## src/rtl/background_loader.sv

```systemverilog
// background_loader: copies the selected arena map from the map ROM into the grid RAM
// and shares the grid RAM write port between the loader and the Blue/Red trail writers.
module background_loader #(
   parameter int CELLS  = 4800,
   parameter int ADDR_W = 13,
   parameter int CELL_W = 2
) (
   input  logic              Clk,
   input  logic              Reset_n,
   input  logic              load_background,
   input  logic [1:0]        background_select,
   output logic              load_busy,
   output logic              load_done,
   output logic [ADDR_W+1:0] rom_addr,
   input  logic [CELL_W-1:0] rom_data,
   input  logic              Blue_req,
   input  logic [ADDR_W-1:0] Blue_addr,
   input  logic [CELL_W-1:0] Blue_data,
   output logic              Blue_ack,
   input  logic              Red_req,
   input  logic [ADDR_W-1:0] Red_addr,
   input  logic [CELL_W-1:0] Red_data,
   output logic              Red_ack,
   output logic [ADDR_W-1:0] ram_addr,
   output logic [CELL_W-1:0] ram_wdata,
   output logic              ram_we
);

   typedef enum logic [1:0] {
      IDLE  = 2'd0,
      LOAD  = 2'd1,
      DRAIN = 2'd2,
      DONE  = 2'd3
   } state_t;

   localparam logic [ADDR_W-1:0] LAST_IDX = ADDR_W'(CELLS - 1);
   localparam logic [ADDR_W+1:0] CELLS_V  = (ADDR_W + 2)'(CELLS);

   function automatic logic [ADDR_W+1:0] map_base(input logic [1:0] sel);
      return {{ADDR_W{1'b0}}, sel} * CELLS_V;
   endfunction

   state_t              state_r, state_s;
   logic [ADDR_W-1:0]   idx_r, idx_s;
   logic [ADDR_W-1:0]   idx_d_r, idx_d_s;
   logic [ADDR_W+1:0]   base_r, base_s;
   logic [ADDR_W+1:0]   rom_addr_r, rom_addr_s;
   logic                load_busy_r, load_busy_s;
   logic                load_done_r, load_done_s;
   logic                last_red_r, last_red_s;
   logic                blue_ack_s, red_ack_s, ram_we_s;
   logic [ADDR_W-1:0]   ram_addr_s;
   logic [CELL_W-1:0]   ram_wdata_s;

   // State and datapath registers; last_red_r=1 means Red held the most recent grant.
   always_ff @(posedge Clk or negedge Reset_n) begin
      if (!Reset_n) begin
         state_r     <= IDLE;
         idx_r       <= '0;
         idx_d_r     <= '0;
         base_r      <= '0;
         rom_addr_r  <= '0;
         load_busy_r <= 1'b0;
         load_done_r <= 1'b0;
         last_red_r  <= 1'b1;
      end else begin
         state_r     <= state_s;
         idx_r       <= idx_s;
         idx_d_r     <= idx_d_s;
         base_r      <= base_s;
         rom_addr_r  <= rom_addr_s;
         load_busy_r <= load_busy_s;
         load_done_r <= load_done_s;
         last_red_r  <= last_red_s;
      end
   end

   // Next-state logic, load sequencing and write-port arbitration.
   always_comb begin
      state_s     = state_r;
      idx_s       = idx_r;
      idx_d_s     = idx_d_r;
      base_s      = base_r;
      rom_addr_s  = rom_addr_r;
      load_busy_s = 1'b0;
      load_done_s = 1'b0;
      last_red_s  = last_red_r;
      blue_ack_s  = 1'b0;
      red_ack_s   = 1'b0;
      ram_we_s    = 1'b0;
      ram_addr_s  = '0;
      ram_wdata_s = '0;
      case (state_r)
         IDLE, DONE: begin
            // Blue wins a tie only when Red was granted last.
            if (Blue_req && (!Red_req || last_red_r)) begin
               blue_ack_s  = 1'b1;
               ram_we_s    = 1'b1;
               ram_addr_s  = Blue_addr;
               ram_wdata_s = Blue_data;
               last_red_s  = 1'b0;
            end else if (Red_req) begin
               red_ack_s   = 1'b1;
               ram_we_s    = 1'b1;
               ram_addr_s  = Red_addr;
               ram_wdata_s = Red_data;
               last_red_s  = 1'b1;
            end else begin
               last_red_s  = last_red_r;
            end
            if (state_r == IDLE && load_background) begin
               state_s     = LOAD;
               idx_s       = '0;
               base_s      = map_base(background_select);
               rom_addr_s  = map_base(background_select);
               load_busy_s = 1'b1;
            end else begin
               state_s     = IDLE;
            end
         end
         LOAD: begin
            load_busy_s = 1'b1;
            idx_d_s     = idx_r;
            ram_we_s    = (idx_r != '0);
            ram_addr_s  = idx_d_r;
            ram_wdata_s = rom_data;
            if (idx_r == LAST_IDX) begin
               state_s = DRAIN;
            end else begin
               idx_s      = idx_r + ADDR_W'(1);
               rom_addr_s = base_r + {2'b00, idx_r + ADDR_W'(1)};
            end
         end
         DRAIN: begin
            ram_we_s    = 1'b1;
            ram_addr_s  = idx_d_r;
            ram_wdata_s = rom_data;
            load_done_s = 1'b1;
            state_s     = DONE;
         end
         default: begin
            state_s = IDLE;
         end
      endcase
   end

   assign load_busy = load_busy_r;
   assign load_done = load_done_r;
   assign rom_addr  = rom_addr_r;
   assign Blue_ack  = blue_ack_s & Reset_n;
   assign Red_ack   = red_ack_s & Reset_n;
   assign ram_we    = ram_we_s & Reset_n;
   assign ram_addr  = ram_addr_s;
   assign ram_wdata = ram_wdata_s;

endmodule

```

## config.mk

```make
export PLATFORM = ihp-sg13g2
export DESIGN_NAME = background_loader
export DESIGN_NICKNAME = d
export VERILOG_FILES = /design/src/rtl/background_loader.sv
export SDC_FILE = /design/constraint.sdc
export NUM_CORES = 1
export LEC_CHECK = 0
export BUFFER_PORTS_ARGS = -buffer_cell sg13g2_buf_2
export CORE_ASPECT_RATIO = 2
export CORE_UTILIZATION = 50
export DETAILED_ROUTE_END_ITERATION = 12
export PLACE_DENSITY = 0.82
export SETUP_SLACK_MARGIN = 0.05
export SLEW_MARGIN = 10
export SYNTH_ARGS = -nofsm -noshare
export SYNTH_HDL_FRONTEND = slang
export SYNTH_SLANG_ARGS = --single-unit
```

## constraint.sdc

```tcl
create_clock -name Clk -period 1.75 [get_ports Clk]
set_input_delay 0.0875 -clock Clk [delete_from_list [all_inputs] [get_ports Clk]]
set_output_delay 0.0875 -clock Clk [all_outputs]
set_load 0.1 [all_outputs]
```

Word level (Yosys, flattened, before mapping)
Cells that the tools add are included.
{"block": "word_totals", "regBits": 55, "input_bits": 39}
{"block": "op_classes", "add_sub_neg": 2, "n_mul": 1, "n_eq_ne": 7, "n_mux": 27, "bitwise_logic": 3, "n_reduce_logical": 13}
{"cell": "two-way mux 13 bit", "count": 4}
{"cell": "one-hot mux 13 bit (2 select lines)", "count": 2}
{"cell": "two-way mux 15 bit", "count": 2}
{"cell": "one-hot mux 15 bit (2 select lines)", "count": 1}
{"cell": "adder 15 x 13 -> 15 bit", "count": 1}
{"cell": "adder 13 x 1 -> 13 bit, second input constant", "count": 1}
{"cell": "equality test 13 bit, second input constant", "count": 1}
{"cell": "nonzero test 13 bit", "count": 1}
{"cell": "two-way mux 1 bit", "count": 11}
{"cell": "multiplier 2 x 7 -> 9 bit, second input constant", "count": 1}
{"cell": "two-way mux 2 bit", "count": 3}
{"cell": "!= test 2 bit, second input constant", "count": 3}
{"cell": "one-hot mux 2 bit (3 select lines)", "count": 1}
{"cell": "equality test 2 bit, second input constant", "count": 2}
{"cell": "one-hot mux 2 bit (2 select lines)", "count": 1}
{"cell": "AND reduction 2 bit", "count": 2}
{"cell": "nonzero test 2 bit", "count": 2}
{"cell": "OR reduction 2 bit", "count": 2}
{"cell": "bitwise AND 1 bit", "count": 3}
{"cell": "one-hot mux 1 bit (3 select lines)", "count": 1}
{"cell": "AND reduction 3 bit", "count": 1}
{"cell": "equality test 2 x 1 -> 1 bit, second input constant", "count": 1}
{"cell": "logical AND 1 bit", "count": 2}
{"cell": "zero test 2 bit", "count": 1}
{"cell": "other kinds (3)", "count": 3}

Depth between registers and ports, before layout
Gate-level depths: netlist (run 1).
{"block": "logic_depth", "word_depth": 6, "mapped_depth": 10}

Least setup slack after synthesis (run 1)
Ideal clock, no wire load.
{"block": "synth_path", "path_kind": "reg-to-reg", "start": "register idx_r[1]", "end": "register rom_addr_r[13] (netlist: rom_addr[13])", "setup_time_ns": 0.122, "arrival_time_ns": 1.524, "required_ns": 1.628, "slack_ns": 0.104, "stages_incl_launch_ff": 10, "path_buffers": 0, "synth_period_minus_slack_ns": 1.646, "cell_sequence": "dfrbpq_1 > nand4_1 > or4_1 > nand3_1 > nor3_1 > nor3_2 > nand4_1 > and4_2 > a221oi_1 > nand2_1"}
{"block": "synth_via", "elab_chain_cells": 4}
{"item": "start, declared", "line_no": "44", "source": "logic [ADDR_W-1:0] idx_r, idx_s;"}
{"item": "start signal, assigned", "line_no": "68", "source": "idx_r <= idx_s;"}
{"item": "adder 13 x 1 -> 13 bit", "line_no": "131", "source": "rom_addr_s = base_r + {2'b00, idx_r + ADDR_W'(1)};"}
{"item": "adder 15 x 13 -> 15 bit", "line_no": "131"}
{"item": "two-way mux 15 bit", "line_no": "127", "source": "if (idx_r == LAST_IDX) begin"}
{"item": "one-hot mux 15 bit (2 select lines)", "line_no": "93", "source": "case (state_r)"}
{"item": "end signal, assigned", "line_no": "71", "source": "rom_addr_r <= rom_addr_s;"}
{"item": "end, declared", "line_no": "47", "source": "logic [ADDR_W+1:0] rom_addr_r, rom_addr_s;"}
Several ways; a longest one is shown, not always the timed one. The select of a mux whose other input is x is not followed.
A chain may end at the register's enable or synchronous reset.

Worst setup path after layout (run 1)
{"block": "layout_path", "start": "register idx_r[5]", "end": "register rom_addr_r[12] (netlist: rom_addr[12])"}
The elaborated chain is that of the path after synthesis.

==> impl_metrics.yaml, run 1 <==
timing:
  drv_fanout: 0
  maxSlewHeadroom_pct: 88.02
  tightest_slew_ns: 0.3005
  finalMaxSlewViolations: 0
  clock.fmax_mhz: 571.0
  setup_viol: 1
  holdWs_ns: 0.1293
  min_period_ns: 1.751
  post-route-period-util_pct: 100.1
  fin_skew_ns: 0.005069
  fin_ws_ns: -0.001311
  rsz0062_at_grt: "yes"
  hold_viol: 0
synth:
  yosys-top-cells-area: "dfrbpq_1 41%, o21ai_1 7.1%, a21oi_1 6.9%"
  ys.warnings.count: 1
  ys_types: 36
  synthCells: 379
  ys.flop_type: "dfrbpq_1"
  synth.avg_cell_area_um2: 14.47
  ys_ff_latch: 46
  synth.largest_area_cell: "dfrbpq_1"
  synthesis.area_mm2: 0.005483
  synth_top_area_share_pct: 41.10
  synth.most_common_cell: "dfrbpq_1"
  yosys-top-cells-count: "46 x dfrbpq_1, 43 x o21ai_1, 42 x a21oi_1, 42 x nor2_1, 40 x nand2_1"
  seq_area_frac_synth_pct: 41.10
  synth_fp_nets: 418
final_layout:
  fillers: 571
  nets: 540
  num_antenna_cells: 0
  final_cells: 501
  areaGrowthSynthToFinish_pct: 21.34
  stdcell_area_mm2: 0.006653
  drive_gt1_share_pct: 20.96
power_and_ir_drop:
  cellLeakagePower_nw: 278.8
  p_per_area_mw_per_mm2: 317.7
  irDropWorstVdd_mv: 2.734
  total_power_mw: 2.114
global_route:
  grt_max_degree: 9
  antenna_found_initial: 0
  track_usage_pct: 9.356
  grt_pass1_wl_um: 20440
  grt_pass1_vias: 2963
  overflow: 0
floorplan:
  coreArea_mm2: 0.01055
  initial_core_util_pct: 51.98
  num_rows: 38
  chipHeight_um: 183.1
  die-width_um: 109.1
  nWellTaps: 0
  top_level_ports: 74
  dieArea_mm2: 0.01997
critical_path:
  ff2ff_path_depth: 11
  arrival_ns: 1.80
  path_class: "reg -> reg"
  path_max_fanout: 6
  r2r_start: "idx_r[5]$_DFFE_PN0P_"
  crit_path_start_kind: "register"
  worst_setup_path_end_kind: "register"
  cp-startpoint: "idx_r[5]$_DFFE_PN0P_"
  required_ns: 1.80
placed_design:
  place_area_mm2: 0.006267
  dp.cells: 473
  hpwl_um: 10920
  port_buffers: 73
  gp_congestion: 0.5532
min_path:
  min_from: "Blue_req"
  hp-class: "in -> reg"
  hold_depth: 3
routing:
  final_antenna_net_count: 0
  first_iter_violations: 256
  vias_per_cell: 6.443
  drt_first_pass_iters: 5
  num_vias: 3228
  totalWireLength_um: 13550
  drc: 0
  wl_per_cell_um: 27.05
outcome:
  violations: "negative setup slack"
  outcome: "complete, but fails checks"
clock_tree:
  cts_root_buffer: "buf_8"
  htreeDepth: 3
  cts_tree: "done"
  cts_sinks: 46
  path_clk_slew_ns: 0.03
  clk_latency_ns: 0.18
  hold_buffers: 0
  clockBufferDepth: 2
  cts_buffers: 9
run:
  maxCapViolCount: 0
repair_timing:
item | 4_1_cts | 5_1_grt
gates resized for setup | 1 | 5
setup buffers | 1 | 16
pin swaps | 2 | 10
setup endpoints to repair | 4 | 6
kinds of logic (layout without fill, tap and decap cells):
| family | count (synthesis) | count (layout) | share of synthesized area, % |
|---|---|---|---|
| AOI/OAI and AO/OA | 97 | 97 | 16.77 |
| buffers and inverters | 46 | 168 | 6.949 |
| xor gates and xnor gates | 21 | 21 | 5.559 |
| DFF | 46 | 46 | 41.10 |
| muxes | 10 | 10 | 3.342 |
| and+or+nand+nor | 159 | 159 | 26.27 |
worst max-delay path, stage by stage (launching register included):
cell and delay [ns]:
dfrbpq_1 0.19, nand4_1 0.11, buf_2 0.14, nor4_2 0.20
o21ai_1 0.11, a221oi_1 0.23, nor3_2 0.14, buf_1 0.10
nand3_1 0.04, nand3_1 0.10, xnor2_1 0.16, o21ai_1 0.10
where the power goes:
group,switching [mW],total [mW],internal [mW]
Clock,0.269,0.650,0.381
Sequential,0,1.37,1.37
Combinational,0.0567,0.0959,0.0391
Total,0.326,2.11,1.79
metrics by stage:
step / worst slack (ns) / TNS, ns / utilization (%)
final: -0.001311 / -0.001311 / 63.07
after global routing: -0.1055 / -0.2559 / 63.07
after CTS: 0.05274 / 0 / 61.80
after detailed placement: 0.009085 / 0 / 59.41
after global placement: 0.1031 / 0 / 59.41
after floorplan: 0.1040 / 0 / -
registers in the layout, summed over array words and instances, names as in the netlist:
signal / count
idx_r: 13
rom_addr: 9
load_done: 1
load_busy: 1
last_red_r: 1
state_r: 2
idx_d_r: 13
base_r: 6
metal layers:
layer   GRT usage (%)  wire length (um)  up-vias  part of all wire (%)
Metal1              -                 -     1587                     -
Metal2          28.22              7486     1451                    55
Metal3          10.61              4589      188                    34
Metal4          1.308              1464        2                    11
Metal5              0                12        -                 0.089
area by class of cell:
class / count / area (um^2) / area share (%)
clock inverter: 2 / 10.89 / 0.1636
inverter: 16 / 92.53 / 1.391
sequential: 46 / 2255 / 33.90
clock buffer: 9 / 212.3 / 3.191
timing repair buffer: 141 / 1217 / 18.30
multi-input combinational: 287 / 2865 / 43.06
path summary, 6_finish.rpt:
path / endpoint / slack, ns
min: last_red_r$_DFFE_PN1P_ / 0.13
max: rom_addr[12]$_DFFE_PN0P_ / -0.001
max reg2reg: rom_addr[12]$_DFFE_PN0P_ / -0.001
min in group asynchronous: idx_d_r[1]$_DFFE_PN0P_ / 0.15
min reg2reg: idx_d_r[8]$_DFFE_PN0P_ / 0.28
max in group asynchronous: base_r[9]$_DFFE_PN0P_ / 1.02
placed cells by master (no fill, tap or decap), types with 2 or more instances in the layout:
master / netlist / routed
buf_2: 1 / 76
buf_1: 23 / 61
dfrbpq_1: 46 / 45
o21ai_1: 43 / 43
nor2_1: 42 / 42
a21oi_1: 42 / 41
nand2_1: 40 / 39
xnor2_1: 19 / 19
and3_1: 18 / 18
nand3_1: 16 / 16
inv_1: 14 / 15
buf_8: 3 / 12
nor3_1: 11 / 10
mux2_1: 9 / 9
nor2b_1: 5 / 5
nand4_1: 5 / 5
a22oi_1: 5 / 5
nor3_2: 3 / 4
a21o_1: 4 / 4
and2_1: 3 / 3
nor4_1: 3 / 3
nand2b_1: 3 / 3
inv_2: 2 / 3
a221oi_1: 3 / 3
and4_1: 2 / 2
nand2_2: 1 / 2
xor2_1: 2 / 2
(Power assumes the default switching activity.)
==> run 2: changes to the inputs <==
--- a/config.mk
+++ b/config.mk
@@ -5,9 +5,10 @@
 export SDC_FILE = /design/constraint.sdc
 export NUM_CORES = 1
 export LEC_CHECK = 0
+export ABC_AREA = 1
 export BUFFER_PORTS_ARGS = -buffer_cell sg13g2_buf_2
 export CORE_ASPECT_RATIO = 2
-export CORE_UTILIZATION = 50
+export CORE_UTILIZATION = 49
 export DETAILED_ROUTE_END_ITERATION = 12
 export PLACE_DENSITY = 0.82
 export SETUP_SLACK_MARGIN = 0.05
==> impl_metrics.yaml, run 2 <==
timing:
  rsz0062_at_grt: "yes"
  setup_viol: 4
  min_period_ns: 1.836
  post-route-period-util_pct: 104.9
  tightest_slew_ns: 0.2752
  fin_ws_ns: -0.08611
  drv_fanout: 0
  finalMaxSlewViolations: 0
  fin_skew_ns: 0.008299
  maxSlewHeadroom_pct: 89.02
  holdWs_ns: 0.02364
  hold_viol: 0
  clock.fmax_mhz: 544.6
outcome:
  outcome: "complete, but fails checks"
  violations: "negative setup slack"
floorplan:
  num_rows: 36
  dieArea_mm2: 0.01797
  die-width_um: 104.0
  nWellTaps: 0
  coreArea_mm2: 0.009341
  chipHeight_um: 172.9
  initial_core_util_pct: 49.88
  top_level_ports: 74
clock_tree:
  cts_root_buffer: "buf_4"
  clk_latency_ns: 0.23
  cts_sinks: 46
  cts_buffers: 9
  cts_tree: "done"
  path_clk_slew_ns: 0.05
  clockBufferDepth: 2
  htreeDepth: 3
  hold_buffers: 0
run:
  maxCapViolCount: 0
power_and_ir_drop:
  switchingPower_mw: 1.853
  swShare_pct: 41.89
  power_frac_seq_pct: 45.0
  p_per_area_mw_per_mm2: 757.0
  p_int_mw: 2.570
  clkPwrFrac_pct: 9.6
  cellLeakagePower_nw: 250.1
  combPwrFrac_pct: 45.4
  irDropWorstVdd_mv: 6.861
synth:
  ys.flop_type: "dfrbpq_1"
  synth_compound_area_share_pct: 20.56
  synth_top_area_share_pct: 48.37
  synth_mux_area_share_pct: 0.3894
  ys_ff_latch: 46
  ys_types: 24
  synth.avg_cell_area_um2: 14.38
  synth-simple-area-share_pct: 18.38
  yosys-top-cells-area: "dfrbpq_1 48%, nand2_1 7.5%, o21ai_1 6.8%"
  synth_comb_area_leader: "compound AO/OA/AOI/OAI gates"
  synth.largest_area_cell: "dfrbpq_1"
  synth_fp_nets: 363
  synthesis.area_mm2: 0.004659
  ys.warnings.count: 1
  yosys-top-cells-count: "48 x inv_1, 48 x nand2_1, 46 x dfrbpq_1"
  synthXorXnorAreaFrac_pct: 3.739
  seq_area_frac_synth_pct: 48.37
  synthCells: 324
global_route:
  grt_pass1_wl_um: 16340
  overflow: 0
  track_usage_pct: 8.302
  antenna_found_initial: 0
  grt_max_degree: 9
  grt_pass1_vias: 2408
critical_path:
  cp_num_buf_inv: 1
  path_class: "reg -> reg"
  path_max_fanout: 3
  crit_top_cell: "nand2_2"
  crit_family: "simple AND/OR/NAND/NOR gates"
  arrival_ns: 1.94
  required_ns: 1.85
  critPathMaxStageDelay_ns: 0.19
  crit_path_start_kind: "register"
  worst_setup_path_end_kind: "register"
  cp_slowest_cell: "dfrbpq_1"
  cp_cell_sequence: "nand3_1 -> nor2_2 -> nand3_1 -> nand2b_1 -> nand2b_2 -> xnor2_1 -> xnor2_1 -> nand2_2 -> nand2_2 -> nand2_2 -> nand2_2 -> buf_1 -> o21ai_1 -> a22oi_1"
final_layout:
  stdcell_area_mm2: 0.005844
  multi_input_area_mm2: 0.002063
  fillers: 500
  final-seq-area_mm2: 0.002257
  final_cells: 449
  layout_commonest_cell: "buf_2"
  most-common-layout-cells: "77 x buf_2, 54 x buf_1, 50 x inv_1"
  final_util_pct: 62.57
  areaGrowthSynthToFinish_pct: 25.43
  drive_gt1_share_pct: 24.50
  num_antenna_cells: 0
  nets: 488
placed_design:
  gp_congestion: 0.4717
  hpwl_um: 8610
  port_buffers: 73
  place_area_mm2: 0.005523
  dp.cells: 421
min_path:
  hp-class: "in -> reg"
routing:
  vias_per_cell: 6.051
  num_vias: 2717
  first_iter_violations: 254
  drt_first_pass_iters: 4
  wl_per_cell_um: 24.13
  totalWireLength_um: 10830
  wl_metal2_um: 6149
  wl_metal3_um: 3764
  drc: 0
  wl_metal4_um: 919
  final_antenna_net_count: 0
==> run 2: cell count changes after synthesis, sizes merged, moves of 10 or more <==
cell / previous run / this run
nand2: 41 / 51
nor2: 43 / 23
inv: 16 / 49
and3: 18 / 1
a221oi: 3 / 16
buf: 30 / 18
a21oi: 42 / 31
nor3: 14 / 4
==> run 2: layer usage <==
layer / up-vias / track usage (%) / part of all wire (%)
Metal3: 116 / 9.461 / 35
Metal5: - / 0 / 0
Metal1: 1371 / - / -
Metal2: 1230 / 25.13 / 57
Metal4: 0 / 0.5252 / 8.5
==> run 2: per-stage QoR <==
stage               TNS [ns]  total power [mW]  worst slack, ns
floorplan                  0             3.466          0.05874
global placement           0             3.890          0.05411
detailed placement  -0.03789             3.923         -0.03645
CTS                        0             4.387          0.03819
global route         -0.7303             4.616          -0.2279
finish               -0.1676             4.424         -0.08611
==> run 2: final timing paths <==
path                                         start                        to  slack, ns  depth (start not counted)
setup reg to reg              idx_r[2]$_DFFE_PN0P_  rom_addr[12]$_DFFE_PN0P_      -0.09                         14
min in group asynchronous                  Reset_n   idx_d_r[10]$_DFFE_PN0P_       0.09                          1
hold reg to reg            rom_addr[8]$_DFFE_PN0P_   rom_addr[8]$_DFFE_PN0P_       0.31                          2
max in group asynchronous                  Reset_n      idx_r[0]$_DFFE_PN0P_       1.02                          4
hold / removal                     load_background      idx_r[3]$_DFFE_PN0P_       0.02                          2
setup / recovery              idx_r[2]$_DFFE_PN0P_  rom_addr[12]$_DFFE_PN0P_      -0.09                         14
==> run 2: cells by family after synthesis <==
group / count (synthesis)
and+or+nand+nor: 105
muxes: 1
AOI/OAI and AO/OA: 93
DFF: 46
buffers and inverters: 67
xor gates and xnor gates: 12
==> run 2: power groups by stage <==
stage | Combinational (mW) | Sequential (mW) | Clock, mW
finish | 2.01 | 1.99 | 0.424
global route | 2.13 | 2.02 | 0.467
global placement | 1.89 | 2.00 | 0
CTS | 1.97 | 1.99 | 0.426
floorplan | 1.21 | 2.26 | 0
detailed placement | 1.92 | 2.01 | 0
==> run 2: final cells by class <==
cell class,instances,share of cell area (%)
Clock buffer,9,2.235
Clock inverter,2,0.1863
Inverter,49,4.595
Multi-Input combinational cell,211,35.30
Sequential cell,46,38.62
Timing Repair Buffer,132,19.06
==> run 2: what timing repair did <==
action | in CTS | in global routing
gates resized for setup | 10 | 8
setup buffers | 7 | 10
endpoints found under the setup margin | 4 | 16
pin swaps | 12 | 14
